$ cat src/rtl/nn_fixed_pkg.sv
// Shared fixed-point sizing for the neural-network layer, LUT and activation blocks.
package nn_fixed_pkg;

  localparam int NN_DATA_W  = 8;
  localparam int NN_ADDR_W  = 4;
  localparam int NN_FRAC_W  = 4;
  localparam int NN_COUNT_W = 16;

endpackage

$ cat src/rtl/interp_datapath.sv
// Linear interpolation between two LUT entries: base + floor(diff * frac / 2^FRAC_W).
module interp_datapath #(
  parameter int DATA_W = 8,
  parameter int FRAC_W = 4
) (
  input  logic signed [DATA_W-1:0] base,
  input  logic signed [DATA_W:0]   diff,
  input  logic        [FRAC_W-1:0] frac,
  output logic signed [DATA_W-1:0] result
);

  localparam int PROD_W = DATA_W + FRAC_W + 2;

  logic signed [PROD_W-1:0] diff_x;
  logic signed [PROD_W-1:0] frac_x;
  logic signed [PROD_W-1:0] base_x;
  logic signed [PROD_W-1:0] product;
  logic signed [PROD_W-1:0] scaled;

  always_comb begin
    diff_x  = {{(PROD_W-DATA_W-1){diff[DATA_W]}}, diff};
    frac_x  = {{(PROD_W-FRAC_W){1'b0}}, frac};
    base_x  = {{(PROD_W-DATA_W){base[DATA_W-1]}}, base};
    product = diff_x * frac_x;
    scaled  = product >>> FRAC_W;
    // result lies between base and next entry, so dropping the upper bits is exact
    result  = DATA_W'(base_x + scaled);
  end

endmodule

$ cat src/rtl/activation_interpolator.sv
// Three-stage LUT-based activation: address/fraction register, LUT capture, interpolate.
module activation_interpolator
  import nn_fixed_pkg::*;
#(
  parameter int DATA_W = NN_DATA_W,
  parameter int ADDR_W = NN_ADDR_W,
  parameter int FRAC_W = NN_FRAC_W
) (
  input  logic                     clk,
  input  logic                     rst,
  input  logic                     in_valid,
  output logic                     in_ready,
  input  logic signed [DATA_W-1:0] in_data,
  output logic        [ADDR_W-1:0] lut_address,
  input  logic signed [DATA_W-1:0] lut_base,
  input  logic signed [DATA_W-1:0] lut_next,
  output logic                     out_valid,
  input  logic                     out_ready,
  output logic signed [DATA_W-1:0] out_data,
  output logic [NN_COUNT_W-1:0]    out_count
);

  logic                     live;
  logic                     en;
  logic                     s1_valid;
  logic        [ADDR_W-1:0] s1_addr;
  logic        [FRAC_W-1:0] s1_frac;
  logic                     s2_valid;
  logic signed [DATA_W-1:0] s2_base;
  logic signed [DATA_W:0]   s2_diff;
  logic        [FRAC_W-1:0] s2_frac;
  logic signed [DATA_W-1:0] interp_result;

  // Whole pipeline freezes while the output register is blocked.
  assign en          = !(out_valid && !out_ready);
  assign in_ready    = en && live;
  assign lut_address = s1_addr;

  interp_datapath #(
    .DATA_W (DATA_W),
    .FRAC_W (FRAC_W)
  ) u_datapath (
    .base   (s2_base),
    .diff   (s2_diff),
    .frac   (s2_frac),
    .result (interp_result)
  );

  always_ff @(posedge clk) begin
    if (!rst) begin
      live      <= 1'b0;
      s1_valid  <= 1'b0;
      s1_addr   <= '0;
      s1_frac   <= '0;
      s2_valid  <= 1'b0;
      s2_base   <= '0;
      s2_diff   <= '0;
      s2_frac   <= '0;
      out_valid <= 1'b0;
      out_data  <= '0;
      out_count <= '0;
    end else begin
      live <= 1'b1;
      if (en) begin
        s1_valid <= in_valid && in_ready;
        if (in_valid && in_ready) begin
          s1_addr <= in_data[DATA_W-1:DATA_W-ADDR_W];
          s1_frac <= in_data[FRAC_W-1:0];
        end
        s2_valid  <= s1_valid;
        s2_base   <= lut_base;
        s2_diff   <= {lut_next[DATA_W-1], lut_next} - {lut_base[DATA_W-1], lut_base};
        s2_frac   <= s1_frac;
        out_valid <= s2_valid;
        if (s2_valid) begin
          out_data <= interp_result;
        end
      end
      if (out_valid && out_ready) begin
        out_count <= out_count + 1'b1;
      end
    end
  end

endmodule

$ cat config.mk
export PLATFORM = asap7
export DESIGN_NAME = activation_interpolator
export DESIGN_NICKNAME = d
export VERILOG_FILES = /design/src/rtl/nn_fixed_pkg.sv /design/src/rtl/interp_datapath.sv /design/src/rtl/activation_interpolator.sv
export SDC_FILE = /design/constraint.sdc
export NUM_CORES = 1
export LEC_CHECK = 0
export CORE_ASPECT_RATIO = 1.75
export CORE_MARGIN = 1.5
export CORE_UTILIZATION = 35
export CORNER = WC
export DETAILED_ROUTE_END_ITERATION = 8
export DONT_BUFFER_PORTS = 1
export PLACE_DENSITY_LB_ADDON = 0.12
export REMOVE_ABC_BUFFERS = 1
export SLEW_MARGIN = 20
export SYNTH_ARGS = -nofsm -noshare
export SYNTH_HDL_FRONTEND = slang
export SYNTH_SLANG_ARGS = --single-unit
$ cat constraint.sdc
# times in ps, capacitances in fF
create_clock -name clk -period 2200 [get_ports clk]
set_clock_uncertainty 5 [all_clocks]
set_input_delay 110 -clock clk [delete_from_list [all_inputs] [get_ports clk]]
set_output_delay 110 -clock clk [all_outputs]
set_load 10 [all_outputs]
After elaboration in Yosys (flattened, before gate mapping) --
Index checks and enable logic that the tools add are counted.
Word-level totals: bits in registers 57, input port bits 28, output and inout bits 30, logic and storage cells 25
Cells by class: $add $sub $neg 3, $mul 1, multiplexer cells 1, bitwise logic cells 1, reduce and logical (&&, ||, !) cells 8
Operator list (number):
- adder 16 x 1 -> 16 bit (second input constant) | 1
- multiplier 9 x 5 -> 12 bit | 1
- subtractor 8 x 8 -> 9 bit | 1
- adder 8 bit | 1
- logical AND 1 bit | 4
- AND reduction 2 bit | 2
- zero test 1 bit | 2
- 2-to-1 mux 1 bit | 1
- NOT 1 bit | 1

Depth between registers and ports, before layout --
Gate-level depths: netlist of the first run.
depth after elaboration 6, mapped depth 22, depth with buffers taken out 20

Hierarchy --
A second synthesis of the first run with hierarchy kept.
Unflattened totals: cells, all modules 572, area, all modules 67.476 µm²
Modules (own cells, without submodules):
- activation_interpolator | instances 1, cells an instance 352, area each 42.778 µm², seq. area each 16.621 µm²
- interp_datapath | instances 1, cells an instance 220, area each 24.699 µm², seq. area each 0.000 µm²

Worst setup path before layout of the first run --
Ideal clock, no wire load.
path type reg2reg, start reg s2_frac[2], end reg out_data[7], arrival time 1098.5 ps, data required time 2166.4 ps, slack 1067.9 ps, stages on the path, launching flop included 20, path buffers 2, path through DFFHQNx1 > BUFx2 > BUFx2 > OR4x1 > INVx1 > FAx1 > INVx1 > FAx1 > FAx1 > XNOR2x2 > XNOR2x2 > FAx1 > FAx1 > INVx1 > MAJx2 > MAJx2 > MAJx2 > MAJx2 > XNOR2x2 > AO21x1
Between the ends: word-level cells in the longest chain between the ends 2
RTL lines:
- from (decl) | RTL line activation_interpolator.sv:31 | logic [FRAC_W-1:0] s2_frac;
- from (signal assigned) | RTL line activation_interpolator.sv:73 | s2_frac <= s1_frac;
- multiplier 9 x 5 -> 12 bit | RTL line interp_datapath.sv:24 | product = diff_x * frac_x;
- adder 8 bit | RTL line interp_datapath.sv:27 | result = DATA_W'(base_x + scaled);
- to (signal assigned) | RTL line activation_interpolator.sv:76 | out_data <= interp_result;
- to (decl) | RTL line activation_interpolator.sv:19 | output logic signed [DATA_W-1:0] out_data,
Every way passes these cells. A chain may end at the register's enable or synchronous reset.

Worst setup path in the final report of the first run --
start reg s2_frac[3], end reg out_data[7]
The elaborated chain is that of the path after synthesis.

==> results of run 1 <==
kinds of logic after synthesis:
family,count (synthesis)
DFF,57
xor gates and xnor gates,39
buffers and inverters,147
AOI/OAI and AO/OA,69
adders and majority gates,42
and+or+nand+nor,142
critical path, stage by stage (launching register included):
cell	delay, ps
DFFHQNx1	163
NOR2x1	52
XNOR2x2	50
OR3x1	45
INVx1	29
NOR2x1	32
FAx1	121
OR2x2	45
AO221x1	59
FAx1	50
XNOR2x2	71
XNOR2x2	47
FAx1	32
FAx1	66
INVx1	32
MAJx2	50
MAJx2	46
MAJx2	45
MAJx2	43
XNOR2x2	43
AO21x1	26
final cells by class:
type	count	area, sq um	share of cell area
sequential	57	16.6	0.276
inverter	83	3.63	0.0604
timing repair buffer	4	0.306	0.00509
multi-input combinational	292	33.9	0.563
tap	126	3.67	0.0611
clock buffer	15	2.03	0.0337
cells in the mapped netlist, types with 5 or more instances:
master	n	area share
AND2x2	8	0.012
AO21x1	15	0.022
DFFHQNx1	57	0.28
XOR2x2	9	0.025
OR2x2	12	0.018
AND3x1	15	0.022
BUFx2	64	0.079
OR2x4	5	0.0099
OR4x1	5	0.0087
MAJx2	20	0.045
FAx1	22	0.076
OA21x2	5	0.0087
OA211x2	37	0.073
XNOR2x2	30	0.082
INVx1	83	0.062
NAND2x1	42	0.063
OR3x1	20	0.030
NOR2x1	34	0.051
layer usage:
| metal | global-route usage | part of all wire | routed length, microns | vias to the layer above |
|---|---|---|---|---|
| M2 | 0.0906 | 0.34 | 365 | 1867 |
| M3 | 0.112 | 0.53 | 573 | 137 |
| M6 | 0 | 0 | 0 | 0 |
| M5 | 0.0262 | 0.060 | 65 | 0 |
| M7 | 0 | 0 | 0 | - |
| M1 | - | - | - | 1387 |
| M4 | 0.0212 | 0.065 | 70 | 49 |
per-stage QoR:
stage          power [uW]  setup slack [ps]
6_report             61.6              1027
3_3_place_gp         40.0              1041
5_1_grt              63.5               979
4_1_cts              62.2              1026
2_1_floorplan        38.8              1038
3_5_place_dp         40.0              1027
worst min path at each step:
stage	from	to	slack (ps)	depth (start not counted)
global placement	s1_valid	s1_valid	91	2
detailed placement	s1_valid	s1_valid	94	2
CTS	rst	out_count[13]	15	1
floorplan	s1_valid	s1_valid	88	2
finish	out_ready	s1_valid	25	2
global route	out_ready	s1_valid	16	2
flip-flops by register name, summed over array words and instances, names as in the netlist:
name and flops:
out_data 8, s2_valid 1, out_count 16, s2_base 8
out_valid 1, lut_address 4, s2_diff 9, s1_frac 4
s1_valid 1, live 1, s2_frac 4
power by group through the flow:
stage | Clock (uW) | Combinational, uW | Sequential, uW
6_report | 22.6 | 11.2 | 27.8
4_1_cts | 22.9 | 11.3 | 27.9
2_1_floorplan | 0 | 10.3 | 28.5
5_1_grt | 23.8 | 11.7 | 28.0
3_3_place_gp | 0 | 11.2 | 28.8
3_5_place_dp | 0 | 11.3 | 28.8
==> flow_summary.json, run 1 <==
{
  "placedCellCount": 561,
  "rsz0062_at_grt": "false",
  "max_freq_mhz": 853,
  "max_cap_viol_count": 0,
  "grt_pass1_wl_microns": 1680,
  "p_sw_frac": 0.264,
  "placed_area_sq_um": 58.0,
  "cp-end-kind": "flip-flop",
  "postCtsHoldBufs": 1,
  "p_sw_uw": 16.3,
  "async_reset_ff_frac": 0,
  "synth-simple-area-share": 0.216,
  "postCtsSetupBuffers": 0,
  "cts_resized": 0,
  "io_pins": 58,
  "drtIter0Drc": 98,
  "dpl.hpwl_microns": 827,
  "io_buffers": 0,
  "nets": 497,
  "startpoint_type": "flip-flop",
  "synth_xor_area_frac": 0.106,
  "yosysUniqueCellTypes": 28,
  "cts_buffers": 9,
  "critical_path.endpoint": "out_data[7]",
  "crit_fanout": 16,
  "die-area_sq_um": 258,
  "final_cell_mix": "INVx1 (83), DFFHQNx1 (57), NAND2x1 (42), OA211x2 (37), NOR2x1 (34)",
  "drtPass1Iterations": 4,
  "drive_above_1_share": 0.330,
  "wirelength_microns": 1080,
  "synth_seq_cells": 57,
  "p_seq_frac": 0.452,
  "avgSynthCellArea_sq_um": 0.118,
  "clkPwrFrac": 0.367,
  "gr-usage-all-layers": 0.0515,
  "clockRootBuffer": "BUFx4",
  "synth_comb_area_leader": "simple AND/OR/NAND/NOR gates",
  "status": "complete, no violations",
  "grt_max_degree": 59,
  "setup_tns_ps": 0,
  "synth_adder_area_share": 0.121,
  "setup_viol": 0,
  "p_int_uw": 44.6,
  "overflow": 0,
  "path_class": "reg2reg",
  "cp.required_ps": 2266,
  "grt_pass1_vias": 3311,
  "row_count": 63,
  "reg2regPathDepth": 20,
  "cts.path.max_buffers": 2,
  "cp-startpoint": "s2_frac[3]",
  "start_util": 0.354,
  "dr_total_vias": 3440,
  "worst_slew_pin_slew_ps": 228,
  "yosysWarnings": 1,
  "hold_path.class": "in2reg",
  "r2r_end": "out_data[7]",
  "synth_compound_area_frac": 0.133,
  "synth.cell_area_sq_um": 58.8,
  "drcViolationCount": 0,
  "r2r-start": "s2_frac[3]",
  "place.gp.congestion": 0.517,
  "final_common_cell": "INVx1",
  "dieHeight_microns": 20.1,
  "ant_nets": 0,
  "whs_ps": 25.4,
  "synth-seq-area-share": 0.283,
  "hold_viol": 0,
  "cts_tree": "done",
  "fill_cells": 850,
  "wl_per_cell_microns": 1.86,
  "relSlewSlack": 0.289,
  "clkTransAtPathRegs_ps": 30,
  "period_minus_slack_ps": 1173,
  "clock_sinks": 57,
  "synth_cells": 496,
  "ir_worst_vdd_uv": 483,
  "synth-main-ff-cell": "DFFHQNx1",
  "utilization": 0.362,
  "final_cells": 577,
  "finish.instance_area_sq_um": 60.1,
  "coreArea_sq_um": 166,
  "post-route-period-util": 0.533,
  "diodes": 0,
  "die_x_microns": 12.8,
  "via_per_inst": 5.96,
  "clk_latency_ps": 91,
  "slew_viol_final": 0,
  "power_leakage_uw": 0.707,
  "worstPathArrival_ps": 1239,
  "ff2ff_setup_slack_ps": 1027,
  "pwr-share-comb": 0.181,
  "syn2layout_area_growth_pct": 2.28,
  "powerDensity_nw_per_um2": 1020,
  "cts_max_level": 3
}
No activity file was read; power rests on OpenSTA's default activity.
==> run 2, diff against run 1 <==
==> constraint.sdc (replaced) <==
# times in ps, capacitances in fF
create_clock -name clk -period 1185 [get_ports clk]
set_clock_uncertainty 5 [all_clocks]
set_input_delay 59.25 -clock clk [delete_from_list [all_inputs] [get_ports clk]]
set_output_delay 59.25 -clock clk [all_outputs]
set_load 10 [all_outputs]
==> run 2 against run 1 <==
Against the previous run:
- clock-buffer cell count unchanged
- non-clock buffer count rose by 25
- clock power increased by 110%
- cell count is 4.5% higher
- combinational power up 100%
- sequential share of layout area decreased by 0.98 points
- highest routed layer unchanged
- utilization rose by 1.3 points
- critical path depth unchanged
==> flow_summary.json, run 2 (synthesis results as in run 1) <==
{
  "cts.path.max_buffers": 2,
  "powerDensity_nw_per_um2": 1950,
  "die_x_microns": 12.8,
  "drtIter0Drc": 62,
  "cp-startpoint": "s2_diff[0]",
  "crit_fanout": 6,
  "power_uw": 122,
  "period_minus_slack_ps": 1103,
  "wirelength_microns": 1110,
  "clock_sinks": 57,
  "nets": 522,
  "overflow": 0,
  "ff2ff_setup_slack_ps": 82,
  "diodes": 0,
  "status": "complete, no violations",
  "ant_nets": 0,
  "grt_pass1_wl_microns": 1750,
  "cp.required_ps": 1251,
  "setup_tns_ps": 0,
  "setup_viol": 0,
  "wl_per_cell_microns": 1.84,
  "startpoint_type": "flip-flop",
  "io_pins": 58,
  "placed_area_sq_um": 58.4,
  "final_common_cell": "INVx1",
  "clkTransAtPathRegs_ps": 31,
  "cts_buffers": 9,
  "largest_reg_flops": 16,
  "start_util": 0.354,
  "pwr-share-comb": 0.187,
  "p_sw_frac": 0.263,
  "drive_above_1_share": 0.367,
  "r2r-start": "s2_diff[0]",
  "worstHoldStart": "lut_base[4]",
  "reg_top3": "out_count x16, s2_diff x9",
  "max_cap_viol_count": 0,
  "io_buffers": 0,
  "final_cells": 603,
  "place.gp.congestion": 0.512,
  "dpl.hpwl_microns": 844,
  "regMostFlops": "out_count",
  "cts_max_level": 3,
  "hold_viol": 0,
  "drcViolationCount": 0,
  "placedCellCount": 566,
  "dr_total_vias": 3555,
  "p_sw_uw": 32.1,
  "via_per_inst": 5.90,
  "max_freq_mhz": 907,
  "dieHeight_microns": 20.1,
  "post-route-period-util": 0.931,
  "rsz0062_at_grt": "false",
  "clkPwrFrac": 0.395,
  "p_seq_frac": 0.418,
  "slew_viol_final": 0,
  "ir_worst_vdd_uv": 824,
  "path_class": "reg2reg",
  "die-area_sq_um": 258,
  "fill_cells": 848,
  "worst_slew_pin_slew_ps": 230,
  "hold_path.class": "in2reg",
  "cts_tree": "done",
  "worstPathArrival_ps": 1168,
  "utilization": 0.375,
  "final_cell_mix": "INVx1 (83), DFFHQNx1 (57), NAND2x1 (42), OA211x2 (37), NOR2x1 (34)",
  "clockRootBuffer": "BUFx4",
  "grt_max_degree": 41,
  "finish.instance_area_sq_um": 62.3,
  "grt_pass1_vias": 3560,
  "drtPass1Iterations": 4,
  "coreArea_sq_um": 166,
  "row_count": 63,
  "relSlewSlack": 0.283,
  "gr-usage-all-layers": 0.0536,
  "p_int_uw": 89.0,
  "syn2layout_area_growth_pct": 6.05,
  "clk_latency_ps": 90,
  "power_leakage_uw": 0.741,
  "cp-end-kind": "flip-flop"
}
run 2: routing by layer:
metal | wire length [microns] | track usage | vias up
M4 | 59 | 0.0198 | 44
M7 | 0 | 0 | -
M2 | 357 | 0.0884 | 1960
M1 | - | - | 1438
M5 | 50 | 0.0203 | 0
M3 | 641 | 0.128 | 113
M6 | 0 | 0 | 0
run 2: critical path: stages (launching register included):
cell and delay (ps):
DFFHQNx1 111, NOR2x1 29, XNOR2x2 61, OR3x1 45, INVx1 28, NOR2x1 32, FAx1 118, OR2x2 45
AO221x1 60, FAx1 51, XNOR2x2 72, XNOR2x2 47, FAx1 32, FAx1 64, INVx1 31, MAJx2 50
MAJx2 46, MAJx2 44, MAJx2 43, XNOR2x2 43, AO21x1 26
run 2: cell type report:
class	instances	area, sq um	area share
clock buffers	15	2.35	0.0377
well taps	126	3.67	0.0589
inverters	83	3.63	0.0582
flip-flops and latches	57	16.6	0.267
multi-input cells	292	33.9	0.543
clock inverters	1	0.0729	0.00117
repair buffers	29	2.13	0.0342
run 2: power groups by stage:
| stage | combinational [uW] | clock, uW | sequential (uW) |
|---|---|---|---|
| after global routing | 24.0 | 50.3 | 51.1 |
| final | 22.8 | 48.1 | 50.9 |
| after global placement | 21.4 | 0 | 52.6 |
| after CTS | 23.2 | 48.9 | 51.0 |
| after detailed placement | 21.5 | 0 | 52.6 |
| after floorplan | 18.7 | 0 | 52.7 |
run 2: metrics by stage:
step / worst slack (ps) / hold slack [ps]
global placement: 90.4 / 50.6
CTS: 80.8 / 1.77
detailed placement: 81.6 / 51.2
floorplan: 22.8 / 38.2
global route: 33.2 / 0.729
finish: 82.1 / 4.90
run 2: final timing paths:
| path | depth (start not counted) | to |
|---|---|---|
| max | 20 | out_data[7] |
| min | 2 | s2_diff[4] |
| max reg2reg | 20 | out_data[7] |
| min reg2reg | 2 | out_data[0] |
run 2: repair_timing:
item	in CTS	in global routing
setup buffers	0	0
hold endpoints to repair	41	0
hold buffers	21	0
gates resized for setup	0	0
==> run 3, diff against run 2 <==
--- a/config.mk
+++ b/config.mk
@@ -9,6 +9,7 @@
 export CORE_MARGIN = 1.5
 export CORE_UTILIZATION = 35
 export CORNER = WC
+export CTS_BUF_LIST = BUFx4_ASAP7_75t_R BUFx8_ASAP7_75t_R BUFx16f_ASAP7_75t_R
 export DETAILED_ROUTE_END_ITERATION = 8
 export DONT_BUFFER_PORTS = 1
 export PLACE_DENSITY_LB_ADDON = 0.12
==> constraint.sdc (replaced) <==
# times in ps, capacitances in fF
create_clock -name clk -period 960 [get_ports clk]
set_clock_uncertainty 5 [all_clocks]
set_input_delay 48 -clock clk [delete_from_list [all_inputs] [get_ports clk]]
set_output_delay 48 -clock clk [all_outputs]
set_load 10 [all_outputs]
==> run 3 against run 2 <==
Against the previous run:
- worst hold slack improved by 1.4 ps
- critical path depth is the same
- wire length up 0.99%
- the flow now finishes with violations (negative setup slack)
- setup slack worse by 130 ps
- die area did not move
- maximum frequency is 9.6% higher
- clock-buffer cell count shrank 2
- largest power group unchanged
- cell count rose by 6.5%
- sequential power grew 22%
==> flow_summary.json, run 3 (synthesis results as in run 1) <==
{
  "grt_pass1_vias": 3796,
  "clk_latency_ps": 89,
  "ir_worst_vdd_uv": 759,
  "grt_pass1_wl_microns": 1820,
  "largest_reg_flops": 16,
  "ant_nets": 0,
  "period_minus_slack_ps": 1007,
  "cp_num_buf_inv": 2,
  "setup_viol": 4,
  "grt_max_degree": 57,
  "path_cells": "NOR2x1 > XNOR2x2 > OR3x1 > INVx1 > NOR2x1 > FAx1 > OR2x2 > AO221x1 > FAx1 > XNOR2x2 > XNOR2x2 > FAx1 > FAx1 > INVx1 > MAJx2 > MAJx2 > MAJx2 > MAJx2 > XNOR2x2 > AO21x1",
  "row_count": 63,
  "overflow": 0,
  "cp.required_ps": 1024,
  "powerDensity_nw_per_um2": 2120,
  "syn2layout_area_growth_pct": 10.4,
  "fill_cells": 864,
  "post-route-period-util": 1.05,
  "crit_path_max_incr_delay_ps": 89,
  "dr_total_vias": 3705,
  "violations": "negative setup slack",
  "slew_viol_final": 0,
  "whs_ps": 6.29,
  "cts_tree": "done",
  "drcViolationCount": 0,
  "drtPass1Iterations": 2,
  "path_class": "reg2reg",
  "relSlewSlack": 0.354,
  "io_pins": 58,
  "wl_per_cell_microns": 1.74,
  "clkTransAtPathRegs_ps": 30,
  "status": "finished with violations",
  "die_x_microns": 12.8,
  "setup_ws_ps": -46.5,
  "via_per_inst": 5.77,
  "clockRootBuffer": "BUFx4",
  "cts_buffers": 9,
  "seqCellArea_sq_um": 16.6,
  "final_cell_mix": "INVx1 (81), BUFx2 (58), DFFHQNx1 (57), NAND2x1 (42), OA211x2 (37)",
  "multiInputGateArea_sq_um": 33.9,
  "final_common_cell": "INVx1",
  "crit_fanout": 2,
  "rsz0062_at_grt": "true",
  "use_m4": 0.0173,
  "worstPathArrival_ps": 1070,
  "placedCellCount": 589,
  "clock_sinks": 57,
  "coreArea_sq_um": 166,
  "reg_top3": "out_count x16, s2_diff x9",
  "cpMaxStageDelayCell": "FAx1",
  "grt-busiest-layer": "M3",
  "die-area_sq_um": 258,
  "cp-end-kind": "flip-flop",
  "drive_above_1_share": 0.419,
  "power_leakage_uw": 0.796,
  "final_cells": 642,
  "max_cap_viol_count": 0,
  "worst_slew_pin_slew_ps": 207,
  "dpl.hpwl_microns": 866,
  "nets": 562,
  "drtIter0Drc": 72,
  "cp_top_family": "adder cells",
  "gr-usage-all-layers": 0.0550,
  "m2_usage": 0.0928,
  "place.gp.congestion": 0.522,
  "cts.path.max_buffers": 2,
  "cts_max_level": 3,
  "max_freq_mhz": 994,
  "dieHeight_microns": 20.1,
  "regMostFlops": "out_count",
  "hold_viol": 0,
  "hold_path.class": "in2reg",
  "start_util": 0.354,
  "m3_usage": 0.132,
  "diodes": 0,
  "wirelength_microns": 1120,
  "startpoint_type": "flip-flop",
  "io_buffers": 0
}
[run 3: cell count changes in the layout (fill, tap and decap cells not counted), sizes merged]
cell | before | now
INV | 84 | 85
BUF | 44 | 82
[run 3: path summary, 6_finish.rpt]
| check | from | to | slack, ps | cells after the start |
|---|---|---|---|---|
| max | s2_frac[2] | out_data[7] | -47 | 20 |
| min | out_ready | out_count[1] | 6 | 4 |
| max reg2reg | s2_frac[2] | out_data[7] | -47 | 20 |
| min reg2reg | s1_valid | s1_valid | 92 | 2 |
[run 3: cell type report]
type                       count  share of cell area
clock buffer                  13              0.0238
sequential                    57               0.256
tap                          126              0.0566
inverter                      83              0.0564
timing repair buffer          69              0.0831
multi-input combinational    292               0.522
clock inverter                 2             0.00225
[run 3: stage by stage]
stage               setup TNS [ps]   util  setup slack [ps]  total power [uW]  instance area (sq um)
global placement              -155  0.362             -60.5              93.3                   60.2
detailed placement            -197  0.362             -69.4              93.3                   60.2
global route                  -289  0.390             -88.5               142                   64.9
CTS                           -123  0.388             -51.9               139                   64.5
finish                        -124  0.390             -46.5               138                   64.9
floorplan                     -768      -              -202              88.0                   54.1
[run 3: worst reg2reg max path, stage by stage (launching register included)]
cell,delay (ps)
DFFHQNx1,88
NOR2x1,25
XNOR2x2,60
OR3x1,46
INVx1,21
NOR2x1,26
FAx1,89
OR2x2,43
AO221x1,61
FAx1,52
XNOR2x2,68
XNOR2x2,46
FAx1,33
FAx1,47
INVx1,27
MAJx2,49
MAJx2,46
MAJx2,44
MAJx2,43
XNOR2x2,43
AO21x1,26
[run 3: metal layers]
metal  wire length (microns)  vias to the layer above
M5                        52                        0
M2                       359                     2028
M6                         0                        0
M1                         -                     1518
M7                         0                        -
M3                       652                      111
M4                        56                       48
[run 3: where the power goes]
group	switching (uW)	leakage [uW]	internal (uW)
clock network	20.0	0.0285	23.4
logic	15.8	0.614	15.8
registers	2.90	0.153	58.8
total	38.7	0.796	98.1
[run 3: what timing repair did]
action | in CTS | in global routing
hold endpoints to repair | 57 | 2
hold buffers | 32 | 2
endpoints found under the setup margin | 5 | 5
setup buffers | 3 | 2
pin swaps | 9 | 3
